## src/rtl/pcc_rule_sched.sv

```systemverilog
// Sequencer that time-shares one external popcount-compare across a programmable rule table,
// counting rules that fire and returning a vote total and a thresholded decision.
module pcc_rule_sched #(
  parameter int unsigned N_FEAT  = 16,
  parameter int unsigned N_RULES = 8,
  parameter int unsigned IDXW    = $clog2(N_FEAT),
  parameter int unsigned VW      = $clog2(N_RULES + 1)
) (
  input  logic                         clk,
  input  logic                         rst,
  input  logic                         in_valid,
  output logic                         in_ready,
  input  logic [N_FEAT-1:0]            in_feat,
  input  logic                         cfg_we,
  input  logic [$clog2(N_RULES+1)-1:0] cfg_addr,
  input  logic [15*IDXW-1:0]           cfg_data,
  output logic [5:0]                   pcc_pos,
  output logic [8:0]                   pcc_neg,
  input  logic                         pcc_outval,
  output logic                         out_valid,
  input  logic                         out_ready,
  output logic [VW-1:0]                votes,
  output logic                         decision,
  output logic                         busy
);

  localparam int unsigned AW = $clog2(N_RULES + 1);
  localparam int unsigned DW = 15 * IDXW;
  localparam int unsigned PW = (N_RULES > 1) ? $clog2(N_RULES) : 1;

  typedef enum logic [1:0] {StIdle, StRun, StDrain, StDone} state_e;

  state_e            state_q, state_d;
  logic [N_FEAT-1:0] feat_q, feat_d;
  logic [VW-1:0]     votes_q, votes_d;
  logic              decision_q, decision_d;
  logic [PW-1:0]     ptr_q, ptr_d;
  logic              pend_q, pend_d;
  logic [5:0]        pos_q, pos_d;
  logic [8:0]        neg_q, neg_d;

  logic [DW-1:0]     rule_q [N_RULES];
  logic [VW-1:0]     nrules_q, thresh_q;

  // A write arriving with an accepted sample is parked here until that sample completes.
  logic              cfgb_valid_q;
  logic [AW-1:0]     cfgb_addr_q;
  logic [DW-1:0]     cfgb_data_q;

  logic              buf_load, buf_apply, apply_we;
  logic [AW-1:0]     apply_addr;
  logic [DW-1:0]     apply_data;
  logic [VW-1:0]     nrules_wr;
  logic [DW-1:0]     rule_sel;
  logic              last_rule;

  function automatic logic feat_bit(input logic [N_FEAT-1:0] f, input logic [IDXW-1:0] idx);
    if (int'(idx) < int'(N_FEAT)) return f[idx];
    return 1'b0;
  endfunction

  always_comb begin
    buf_apply  = (state_q == StDone) && out_ready && cfgb_valid_q;
    buf_load   = (state_q == StIdle) && cfg_we && in_valid;
    apply_we   = buf_apply || ((state_q == StIdle) && cfg_we && !in_valid);
    apply_addr = buf_apply ? cfgb_addr_q : cfg_addr;
    apply_data = buf_apply ? cfgb_data_q : cfg_data;
    nrules_wr  = (apply_data[VW-1:0] > VW'(N_RULES)) ? VW'(N_RULES) : apply_data[VW-1:0];
  end

  always_ff @(posedge clk or posedge rst) begin
    if (rst) begin
      for (int r = 0; r < int'(N_RULES); r++) rule_q[r] <= '0;
      nrules_q     <= '0;
      thresh_q     <= '0;
      cfgb_valid_q <= 1'b0;
      cfgb_addr_q  <= '0;
      cfgb_data_q  <= '0;
    end else begin
      if (apply_we) begin
        if (int'(apply_addr) < int'(N_RULES)) begin
          rule_q[apply_addr[PW-1:0]] <= apply_data;
        end else if (int'(apply_addr) == int'(N_RULES)) begin
          nrules_q <= nrules_wr;
          thresh_q <= apply_data[2*VW-1:VW];
        end
      end
      if (buf_load) begin
        cfgb_valid_q <= 1'b1;
        cfgb_addr_q  <= cfg_addr;
        cfgb_data_q  <= cfg_data;
      end else if (buf_apply) begin
        cfgb_valid_q <= 1'b0;
      end
    end
  end

  assign rule_sel  = rule_q[ptr_q];
  assign last_rule = (VW'(ptr_q) == (nrules_q - VW'(1)));

  always_comb begin
    state_d    = state_q;
    feat_d     = feat_q;
    votes_d    = votes_q;
    decision_d = decision_q;
    ptr_d      = ptr_q;
    pend_d     = pend_q;
    pos_d      = pos_q;
    neg_d      = neg_q;
    unique case (state_q)
      StIdle: begin
        if (in_valid) begin
          feat_d     = in_feat;
          votes_d    = '0;
          decision_d = 1'b0;
          ptr_d      = '0;
          pend_d     = 1'b0;
          // An empty table skips RUN; DRAIN adds nothing since pend is clear.
          state_d    = (nrules_q == '0) ? StDrain : StRun;
        end
      end
      StRun: begin
        for (int i = 0; i < 6; i++) pos_d[i] = feat_bit(feat_q, rule_sel[i*IDXW +: IDXW]);
        for (int j = 0; j < 9; j++) neg_d[j] = feat_bit(feat_q, rule_sel[(6+j)*IDXW +: IDXW]);
        pend_d = 1'b1;
        if (pend_q) votes_d = votes_q + VW'(pcc_outval);
        ptr_d = ptr_q + PW'(1);
        if (last_rule) state_d = StDrain;
      end
      StDrain: begin
        if (pend_q) votes_d = votes_q + VW'(pcc_outval);
        pend_d     = 1'b0;
        decision_d = (votes_d >= thresh_q);
        state_d    = StDone;
      end
      StDone: begin
        if (out_ready) state_d = StIdle;
      end
      default: state_d = StIdle;
    endcase
  end

  always_ff @(posedge clk or posedge rst) begin
    if (rst) begin
      state_q    <= StIdle;
      feat_q     <= '0;
      votes_q    <= '0;
      decision_q <= 1'b0;
      ptr_q      <= '0;
      pend_q     <= 1'b0;
      pos_q      <= '0;
      neg_q      <= '0;
    end else begin
      state_q    <= state_d;
      feat_q     <= feat_d;
      votes_q    <= votes_d;
      decision_q <= decision_d;
      ptr_q      <= ptr_d;
      pend_q     <= pend_d;
      pos_q      <= pos_d;
      neg_q      <= neg_d;
    end
  end

  assign in_ready  = (state_q == StIdle);
  assign busy      = (state_q != StIdle);
  assign out_valid = (state_q == StDone);
  assign votes     = votes_q;
  assign decision  = decision_q;
  assign pcc_pos   = pos_q;
  assign pcc_neg   = neg_q;

endmodule
```

## config.mk

```make
export PLATFORM = asap7
export DESIGN_NAME = pcc_rule_sched
export DESIGN_NICKNAME = d
export VERILOG_FILES = /design/src/rtl/pcc_rule_sched.sv
export SDC_FILE = /design/constraint.sdc
export NUM_CORES = 1
export LEC_CHECK = 0
export BUFFER_PORTS_ARGS = -buffer_cell BUFx2_ASAP7_75t_R
export CORE_ASPECT_RATIO = 1.1
export CORE_MARGIN = 1.2
export CORE_UTILIZATION = 45
export CORNER = BC
export CTS_BUF_LIST = BUFx16f_ASAP7_75t_R
export CTS_CLUSTER_SIZE = 24
export DETAILED_ROUTE_END_ITERATION = 10
export PLACE_DENSITY = 0.65
export REMOVE_ABC_BUFFERS = 1
export SLEW_MARGIN = 25
export SYNTH_ARGS = -nofsm -noshare
export SYNTH_HDL_FRONTEND = slang
export SYNTH_SLANG_ARGS = --single-unit
```

## constraint.sdc

```tcl
# times in ps, capacitances in fF
create_clock -name clk -period 1090 [get_ports clk]
set_clock_uncertainty 15 [all_clocks]
set_input_delay 54.5 -clock clk [delete_from_list [all_inputs] [get_ports clk]]
set_output_delay 54.5 -clock clk [all_outputs]
set_load 1 [all_outputs]
```

== Yosys cells after proc, flatten, opt, wreduce, memory -nomap -nowiden ==
Cells that the tools add are included.

* Bitwise gates (word level): 3
* $lt $le $gt $ge: 21
* Equal/unequal tests: 8
* Reductions and logical operators: 22
* Add/subtract/negate cells: 3
* Muxes and demuxes: 55

{| class="wikitable"
|+ Operators with widths
! kind !! number
|-
| $bwmux 480 || 1
|-
| $mux 60 || 4
|-
| $bmux 60 s3 || 1
|-
| $demux 60 s3 || 1
|-
| $lt 4x5->1 const B || 15
|-
| $bmux 1 s4 || 15
|-
| $mux 4 || 5
|-
| $mux 1 || 18
|-
| $pmux 4 s3 || 1
|-
| $reduce_and 2->1 || 5
|-
| $ge 4x4->1 const B || 2
|-
| $mux 2 || 4
|-
| $not 3->4 || 2
|-
| $pmux 2 s4 || 1
|-
| $reduce_bool 2->1 || 4
|-
| $logic_and 1x1->1 || 6
|-
| $pmux 3 s2 || 1
|-
| $reduce_and 3->1 || 2
|-
| $add 4x1->4 || 1
|-
| $eq 2x2->1 const B || 2
|-
| $eq 3x4->1 || 1
|-
| $eq 4x4->1 const B || 1
|-
| $ge 4x4->1 || 1
|-
| $gt 4x4->1 const B || 1
|-
| 16 further kinds || 17
|}

* Output and inout bits: 23
* Bits of input ports: 86
* Flip-flop bits (word level): 595

== Longest topological paths before layout ==
Gate-level depths: netlist (run 1).

* Depth after elaboration: 10
* Depth in mapped cells: 12

== Worst setup path after synthesis (run 1) ==
OpenSTA, ideal clock, no wires.

* Kind: register to register
* Start: reg ptr_q[1]
* End: reg neg_q[3] (netlist: pcc_neg[3])
* Buffers on the path: 2
* Data required time: 1069.1 ps
* Cell stages (with the launch flop): 11
* Arrival time: 271.6 ps
* Setup time: 5.9 ps
* Slack: 797.5 ps
* Clock period less this slack: 292.5 ps
* Cells stage by stage: DFFASRHQNx1 > INVx2 > AND2x2 > BUFx3 > AO33x2 > BUFx3 > NOR2x1 > OA211x2 > OA21x2 > OR3x1 > OA211x2

* Cells in the longest elaborated chain, start to end: 6

{| class="wikitable"
|+ RTL lines
! item !! line !! RTL
|-
| from (decl) || 37 || <nowiki>logic [PW-1:0] ptr_q, ptr_d;</nowiki>
|-
| from (signal assigned) || 158 || <nowiki>ptr_q <= ptr_d;</nowiki>
|-
| $not 3->4 (implied by the code) || 98 || <nowiki>assign rule_sel = rule_q[ptr_q];</nowiki>
|-
| $bmux 60 s3 || 98 ||
|-
| $mux 60 (implied by the code) (2 in a row) || 98 ||
|-
| $bmux 1 s4 || 58 || <nowiki>if (int'(idx) < int'(N_FEAT)) return f[idx];</nowiki>
|-
| $mux 1 (implied by the code) || 58 ||
|-
| to (signal assigned) || 161 || <nowiki>neg_q <= neg_d;</nowiki>
|-
| to (decl) || 40 || <nowiki>logic [8:0] neg_q, neg_d;</nowiki>
|}

Every way passes these cells. The select of a mux whose other input is x is not followed.
A chain may end at the register's enable or synchronous reset.

== Worst setup path in the final report (run 1) ==
* Start: reg ptr_q[0]
* End: reg neg_q[7] (netlist: pcc_neg[7])

Same word-level chain as after synthesis.

==> results of run 1 <==
-- how the worst min path moves through the flow --
stage,depth (start not counted),to,slack [ps]
2_1_floorplan,1,pend_q,26
3_3_place_gp,1,pend_q,28
3_5_place_dp,1,pend_q,28
4_1_cts,3,cfgb_addr_q[2],0.5
5_1_grt,3,cfgb_data_q[36],2
6_report,3,cfgb_data_q[36],4
-- cells in the final DEF, fill, tap and decap left out, drive strengths merged --
cell,n
AO21,616
TIEHI,595
NOR2,599
OA211,231
AO22,1
NAND2,429
XOR2,2
AND5,1
AO221,7
AND3,23
AOI211,4
AOI21,4
DFFASRHQN,595
OR3,186
AND2,38
OAI21,44
MAJ,1
XNOR2,4
AO33,45
BUF,336
INV,223
OR4,16
CKINVDC,2
NAND3,5
AO32,4
OR2,42
AND4,16
OA21,132
-- cells by family after synthesis --
group / synth area share [%]
simple gates: 24.6
compound gates: 22.3
flops: 46.3
buf+inv: 6.53
xor+xnor: 0.198
fa+ha+maj: 0.0269
other cells: 0.00898
-- through the flow --
stage | total power, W | cells | setup WS, ps | hold slack (ps)
detailed placement | 0.00435 | 4292 | 568 | 27.8
global route | 0.00514 | 4519 | 522 | 2.00
global placement | 0.00434 | 4292 | 569 | 27.7
CTS | 0.00497 | 4513 | 563 | 0.503
finish | 0.00499 | 4519 | 528 | 4.30
floorplan | 0.00430 | 3839 | -220 | 25.5
-- power by group --
part	switching [W]	internal [W]	total (W)
combinational	0.00126	0.00132	0.00258
sequential	0.000363	0.00144	0.00180
clock	0.000311	0.000296	0.000607
-- final cells by class --
class                   count  area share (%)
tie cells                 595            4.84
flip-flops and latches    595            42.0
inverters                 199            1.64
clock buffers              34            2.03
well taps                 318            1.72
clock inverters            26           0.431
multi-input cells        2450            42.8
repair buffers            302            4.54
-- state kept, by name, indices dropped and copies added, names as in the netlist --
| name | cells |
|---|---|
| decision | 1 |
| thresh_q | 4 |
| pend_q | 1 |
| rule_q | 480 |
| pcc_pos | 6 |
| cfgb_data_q | 60 |
| nrules_q | 4 |
| ptr_q | 3 |
| cfgb_addr_q | 4 |
| cfgb_valid_q | 1 |
| feat_q | 16 |
| state_q | 2 |
| votes | 4 |
| pcc_neg | 9 |
-- Yosys cell counts, drive strengths merged --
| library cell | instances | area [µm²] |
|---|---|---|
| AO32 | 4 | 0.467 |
| OAI21 | 44 | 5.13 |
| XOR2 | 2 | 0.321 |
| BUF | 274 | 23.0 |
| NAND3 | 5 | 0.802 |
| OR3 | 186 | 16.3 |
| AO221 | 7 | 1.02 |
| DFFASRHQN | 595 | 226 |
| XNOR2 | 4 | 0.642 |
| NOR2 | 599 | 52.6 |
| INV | 199 | 8.81 |
| AND2 | 38 | 3.32 |
| AO33 | 45 | 6.56 |
| AND3 | 23 | 2.01 |
| OA211 | 231 | 26.9 |
| AOI211 | 4 | 0.700 |
| AND5 | 1 | 0.117 |
| AO22 | 1 | 0.131 |
| NAND2 | 429 | 37.5 |
| AND4 | 16 | 1.63 |
| AOI21 | 4 | 0.467 |
| OR4 | 16 | 1.63 |
| TIEHI | 1 | 0.0437 |
| OA21 | 132 | 13.5 |
| OR2 | 42 | 3.67 |
| MAJ | 1 | 0.131 |
| AO21 | 616 | 53.9 |
-- timing repair --
action                                  4_1_cts  5_1_grt
endpoints found under the hold margin       111        0
endpoints found under the setup margin        0        0
hold buffers                                161        0
-- metal layers --
| layer | vias up | routed length (µm) | GRT usage [%] |
|---|---|---|---|
| M2 | 20100 | 4380 | 26.6 |
| M5 | 2 | 240 | 1.61 |
| M1 | 12600 | - | - |
| M3 | 2238 | 5780 | 22.8 |
| M6 | 0 | 1 | 0 |
| M7 | - | 0 | 0 |
| M4 | 201 | 1170 | 1.79 |
-- worst reg2reg max path, stage by stage (launching register included) --
cell and delay [ps]:
DFFASRHQNx1 110, BUFx6f 59, BUFx3 76, BUFx6f 38, OA211x2 119, OR3x1 27
OA21x2 19, OA211x2 29, OA21x2 17, OR3x1 18, OA211x2 27
==> results.toml, run 1 <==
[outcome]
status = "completed"

[clocking]
post-cts-setup-buffer-count = 0
postCtsResizedCells = 0
clk_latency_ps = 66
cts-buffers-inserted = 34
path_clk_slew_ps = 14
cts_tree = "done"
cts_sinks = 595
clockBufferDepth = 3
root_buffer = "BUFx16f"
cts-htree-levels = 2

[worst_setup_path]
crit_required_ps = 1131
worst-setup-path-type = "reg2reg"
critical-path-top-delay-family = "compound AO/OA/AOI/OAI gates"
cp-startpoint = "ptr_q[0]"
cp.depth = 10
rr_worst_depth = 10
crit_buf_inv = 3
r2r_slack_ps = 528
critPathMaxFanout = 88
worstReg2RegStart = "ptr_q[0]"
cp_slowest_cell = "DFFASRHQNx1"
path_common_cell = "OA211x2"
arrival_ps = 602
timing.rr.end = "pcc_neg[7]"
crit_path_end = "pcc_neg[7]"
cpPeakStageDelay_ps = 110
crit_path_end_kind = "flip-flop"
critPathLaunchType = "flip-flop"
crit_chain = "BUFx6f, BUFx3, BUFx6f, OA211x2, OR3x1, OA21x2, OA211x2, OA21x2, OR3x1, OA211x2"

[final_layout]
final_area_um2 = 538
fillerInstances = 5622
drive_gt1_share_pct = 20.6
fin_util_pct = 50.1
diodes = 0
syn2layout_area_growth_pct = 10.4
nNetsFinal = 4263
seq_area_um2 = 226
multi_input_area_um2 = 230

[timing]
post-route-period-util_pct = 51.5
setup_viol = 0
final_max_slew_viol_count = 0
relSlewSlack_pct = 27.6
tightest_slew_ps = 232
min_period_ps = 562
fmax_mhz = 1780
hold_violations = 0
rsz0062_at_grt = "no"
fin_tns_setup_ps = 0

[grt]
gr-usage-all-layers_pct = 10.8
grt_max_degree = 126
grt_pass1_vias = 30300
overflow = 0
grt_pass1_wl_mm = 17.3

[synth]
synth_seq_cells = 595
synthCells = 3519
syn-cell-area_um2 = 487
ys_warn_count = 1
synth_cell_type_count = 34
yosysSeqAreaShare_pct = 46.3
syn_area_per_cell_um2 = 0.138

[die]
num_rows = 127
die_x_um = 33.8
die_h_um = 36.9
initial_utilization_pct = 45.3
die-area_um2 = 1250
core_area_um2 = 1070
ioPinCount = 109

[routing]
postRouteAntennaNets = 0
vias = 35200
drt-total-wl_mm = 11.6
vias_per_cell = 7.78
route.detailed.drc = 0
wl_per_cell_um = 2.56
drt_iter0_markers = 1067
drtPass1Iterations = 4

[placement]
place.gp.congestion = 0.581
port_buffers = 108
dp_hpwl_mm = 7.10
dpl-instance-area_um2 = 511

[power]
leakagePower_nw = 273
power_density_nw_per_um2 = 9280
ir_drop_mv = 3.23

[run]
drv_cap = 0

[hold_path]
hold_class = "in2async"
No activity file was read; power rests on OpenSTA's default activity.
==> inputs of run 2 (changes only) <==
--- a/config.mk
+++ b/config.mk
@@ -13,7 +13,6 @@
 export CTS_BUF_LIST = BUFx16f_ASAP7_75t_R
 export CTS_CLUSTER_SIZE = 24
 export DETAILED_ROUTE_END_ITERATION = 10
-export PLACE_DENSITY = 0.65
 export REMOVE_ABC_BUFFERS = 1
 export SLEW_MARGIN = 25
 export SYNTH_ARGS = -nofsm -noshare
==> constraint.sdc (replaced) <==
# times in ps, capacitances in fF
create_clock -name clk -period 590 [get_ports clk]
set_clock_uncertainty 15 [all_clocks]
set_input_delay 29.5 -clock clk [delete_from_list [all_inputs] [get_ports clk]]
set_output_delay 29.5 -clock clk [all_outputs]
set_load 1 [all_outputs]
==> run 2 against run 1 <==
Net effect:
- cell area grew 3.0%
- via count grew 1.8%
- wire length grew 3.1%
- global-route usage grew 0.43 points
- hold slack gained 5.2 ps
- critical path depth grew 1
- critical endpoint is now rule_q[290]
- largest power group unchanged
==> results.toml, run 2 (synthesis gave the netlist of run 1 again) <==
[routing]
drtPass1Iterations = 4
route.detailed.drc = 0
vias = 35800
drt_iter0_markers = 1105
wl_per_cell_um = 2.52
postRouteAntennaNets = 0
drt-total-wl_mm = 11.9
vias_per_cell = 7.57

[power]
power_density_nw_per_um2 = 17000
ir_drop_mv = 5.43
pwr-share-comb_pct = 52.3
seqPwrFrac_pct = 35.3
leakagePower_nw = 285
p_int_w = 0.00579
clkPwrFrac_pct = 12.4
p_sw_share_pct = 38.4
switchingPower_w = 0.00362
power_w = 0.00941

[worst_setup_path]
arrival_ps = 476
worst-setup-path-type = "reg2reg"
crit_required_ps = 623
rr_worst_depth = 11
r2r_slack_ps = 147
crit_chain = "NAND2x1, INVx1, BUFx3, AND4x1, AO21x1, OA211x2, AND2x4, BUFx16f, BUFx3, NOR2x1, AO21x1"
critical-path-top-delay-family = "buffers and inverters"
cp_slowest_cell = "DFFASRHQNx1"
cp.depth = 11
crit_buf_inv = 4
critPathMaxFanout = 41
crit_path_end_kind = "flip-flop"
cpPeakStageDelay_ps = 72
critPathLaunchType = "flip-flop"

[timing]
final_max_slew_viol_count = 0
hold_violations = 0
setup_viol = 0
relSlewSlack_pct = 22.2
rsz0062_at_grt = "no"
tightest_slew_ps = 249
hold_slack_ps = 9.50
post-route-period-util_pct = 75.1
fmax_mhz = 2260
min_period_ps = 443

[die]
die-area_um2 = 1250
core_area_um2 = 1070
die_x_um = 33.8
num_rows = 127
ioPinCount = 109
die_h_um = 36.9
initial_utilization_pct = 45.3

[final_layout]
seq_area_um2 = 226
top_regs = "rule_q (480), cfgb_data_q (60), feat_q (16)"
drive_gt1_share_pct = 24.3
mostFrequentLayoutCells = "616 x AO21x1, 595 x NOR2x1, 595 x DFFASRHQNx1, 595 x TIEHIx1, 446 x BUFx2"
diodes = 0
nNetsFinal = 4470
syn2layout_area_growth_pct = 13.8
largest_reg_flops = 480
final_common_cell = "AO21x1"
regMostFlops = "rule_q"
multi_input_area_um2 = 230
fillerInstances = 5726

[outcome]
status = "completed"

[clocking]
path_clk_slew_ps = 13
cts_sinks = 595
root_buffer = "BUFx16f"
clk_latency_ps = 66
post-cts-setup-buffer-count = 0
cts_tree = "done"
cts-buffers-inserted = 35
cts-htree-levels = 2
clockBufferDepth = 3

[placement]
port_buffers = 108
dp_hpwl_mm = 7.41
place.gp.congestion = 0.572

[hold_path]
hold_class = "in2reg"
worstHoldPathCells = 5

[run]
drv_cap = 0

[grt]
overflow = 0
grt_pass1_vias = 31300
grt_max_degree = 132
grt_pass1_wl_mm = 17.9
gr-usage-all-layers_pct = 11.3
## run 2: changes by cell type in the layout (fill, tap and decap cells not counted), sizes merged
cell / previous run / this run
BUF: 336 / 545
## run 2: worst paths after layout
kind	from	endpoint
setup reg to reg	state_q[1]	rule_q[290]
hold reg to reg	pend_q	pend_q
min in group asynchronous	rst	rule_q[226]
hold / removal	cfg_addr[0]	cfgb_addr_q[0]
setup / recovery	state_q[1]	rule_q[290]
max in group asynchronous	rst	cfgb_addr_q[3]
## run 2: final cells by class
| type | instances | area share (%) |
|---|---|---|
| Clock buffer | 37 | 2.14 |
| Clock inverter | 26 | 0.413 |
| Inverter | 199 | 1.60 |
| Multi-Input combinational cell | 2450 | 41.6 |
| Sequential cell | 595 | 40.7 |
| Tap cell | 318 | 1.67 |
| Tie cell | 595 | 4.70 |
| Timing Repair Buffer | 508 | 7.18 |
## run 2: metal layers
| layer | vias up | GRT usage [%] | wire length [µm] |
|---|---|---|---|
| M1 | 13000 | - | - |
| M2 | 20600 | 28.1 | 4790 |
| M3 | 1955 | 23.6 | 5930 |
| M4 | 165 | 1.79 | 1020 |
| M5 | 0 | 1.38 | 194 |
| M6 | 0 | 0 | 0 |
| M7 | - | 0 | 0 |
## run 2: what timing repair did
item / CTS / global route
gates resized for setup: 0 / 0
hold endpoints to repair: 597 / 0
hold buffers: 338 / 0
## run 2: worst register-to-register path: stages, from the launching register on
cell	delay, ps
DFFASRHQNx1	72
NAND2x1	28
INVx1	9
BUFx3	26
AND4x1	23
AO21x1	26
OA211x2	41
AND2x4	32
BUFx16f	39
BUFx3	84
NOR2x1	21
AO21x1	13
## run 2: power by group through the flow
stage | Combinational (W) | Sequential (W) | Clock (W)
2_1_floorplan | 0.00404 | 0.00354 | 0
3_3_place_gp | 0.00469 | 0.00335 | 0
3_5_place_dp | 0.00471 | 0.00335 | 0
4_1_cts | 0.00488 | 0.00332 | 0.00118
5_1_grt | 0.00512 | 0.00336 | 0.00122
6_report | 0.00492 | 0.00332 | 0.00117
## run 2: per-stage QoR
stage	instances	cell area, µm²	worst slack (ps)	setup TNS (ps)	util, %
2_1_floorplan	3839	490	-720	-393045	-
3_3_place_gp	4323	514	164	0	47.8
3_5_place_dp	4323	514	175	0	47.8
4_1_cts	4724	553	172	0	51.5
5_1_grt	4728	554	130	0	51.6
6_report	4728	554	147	0	51.6
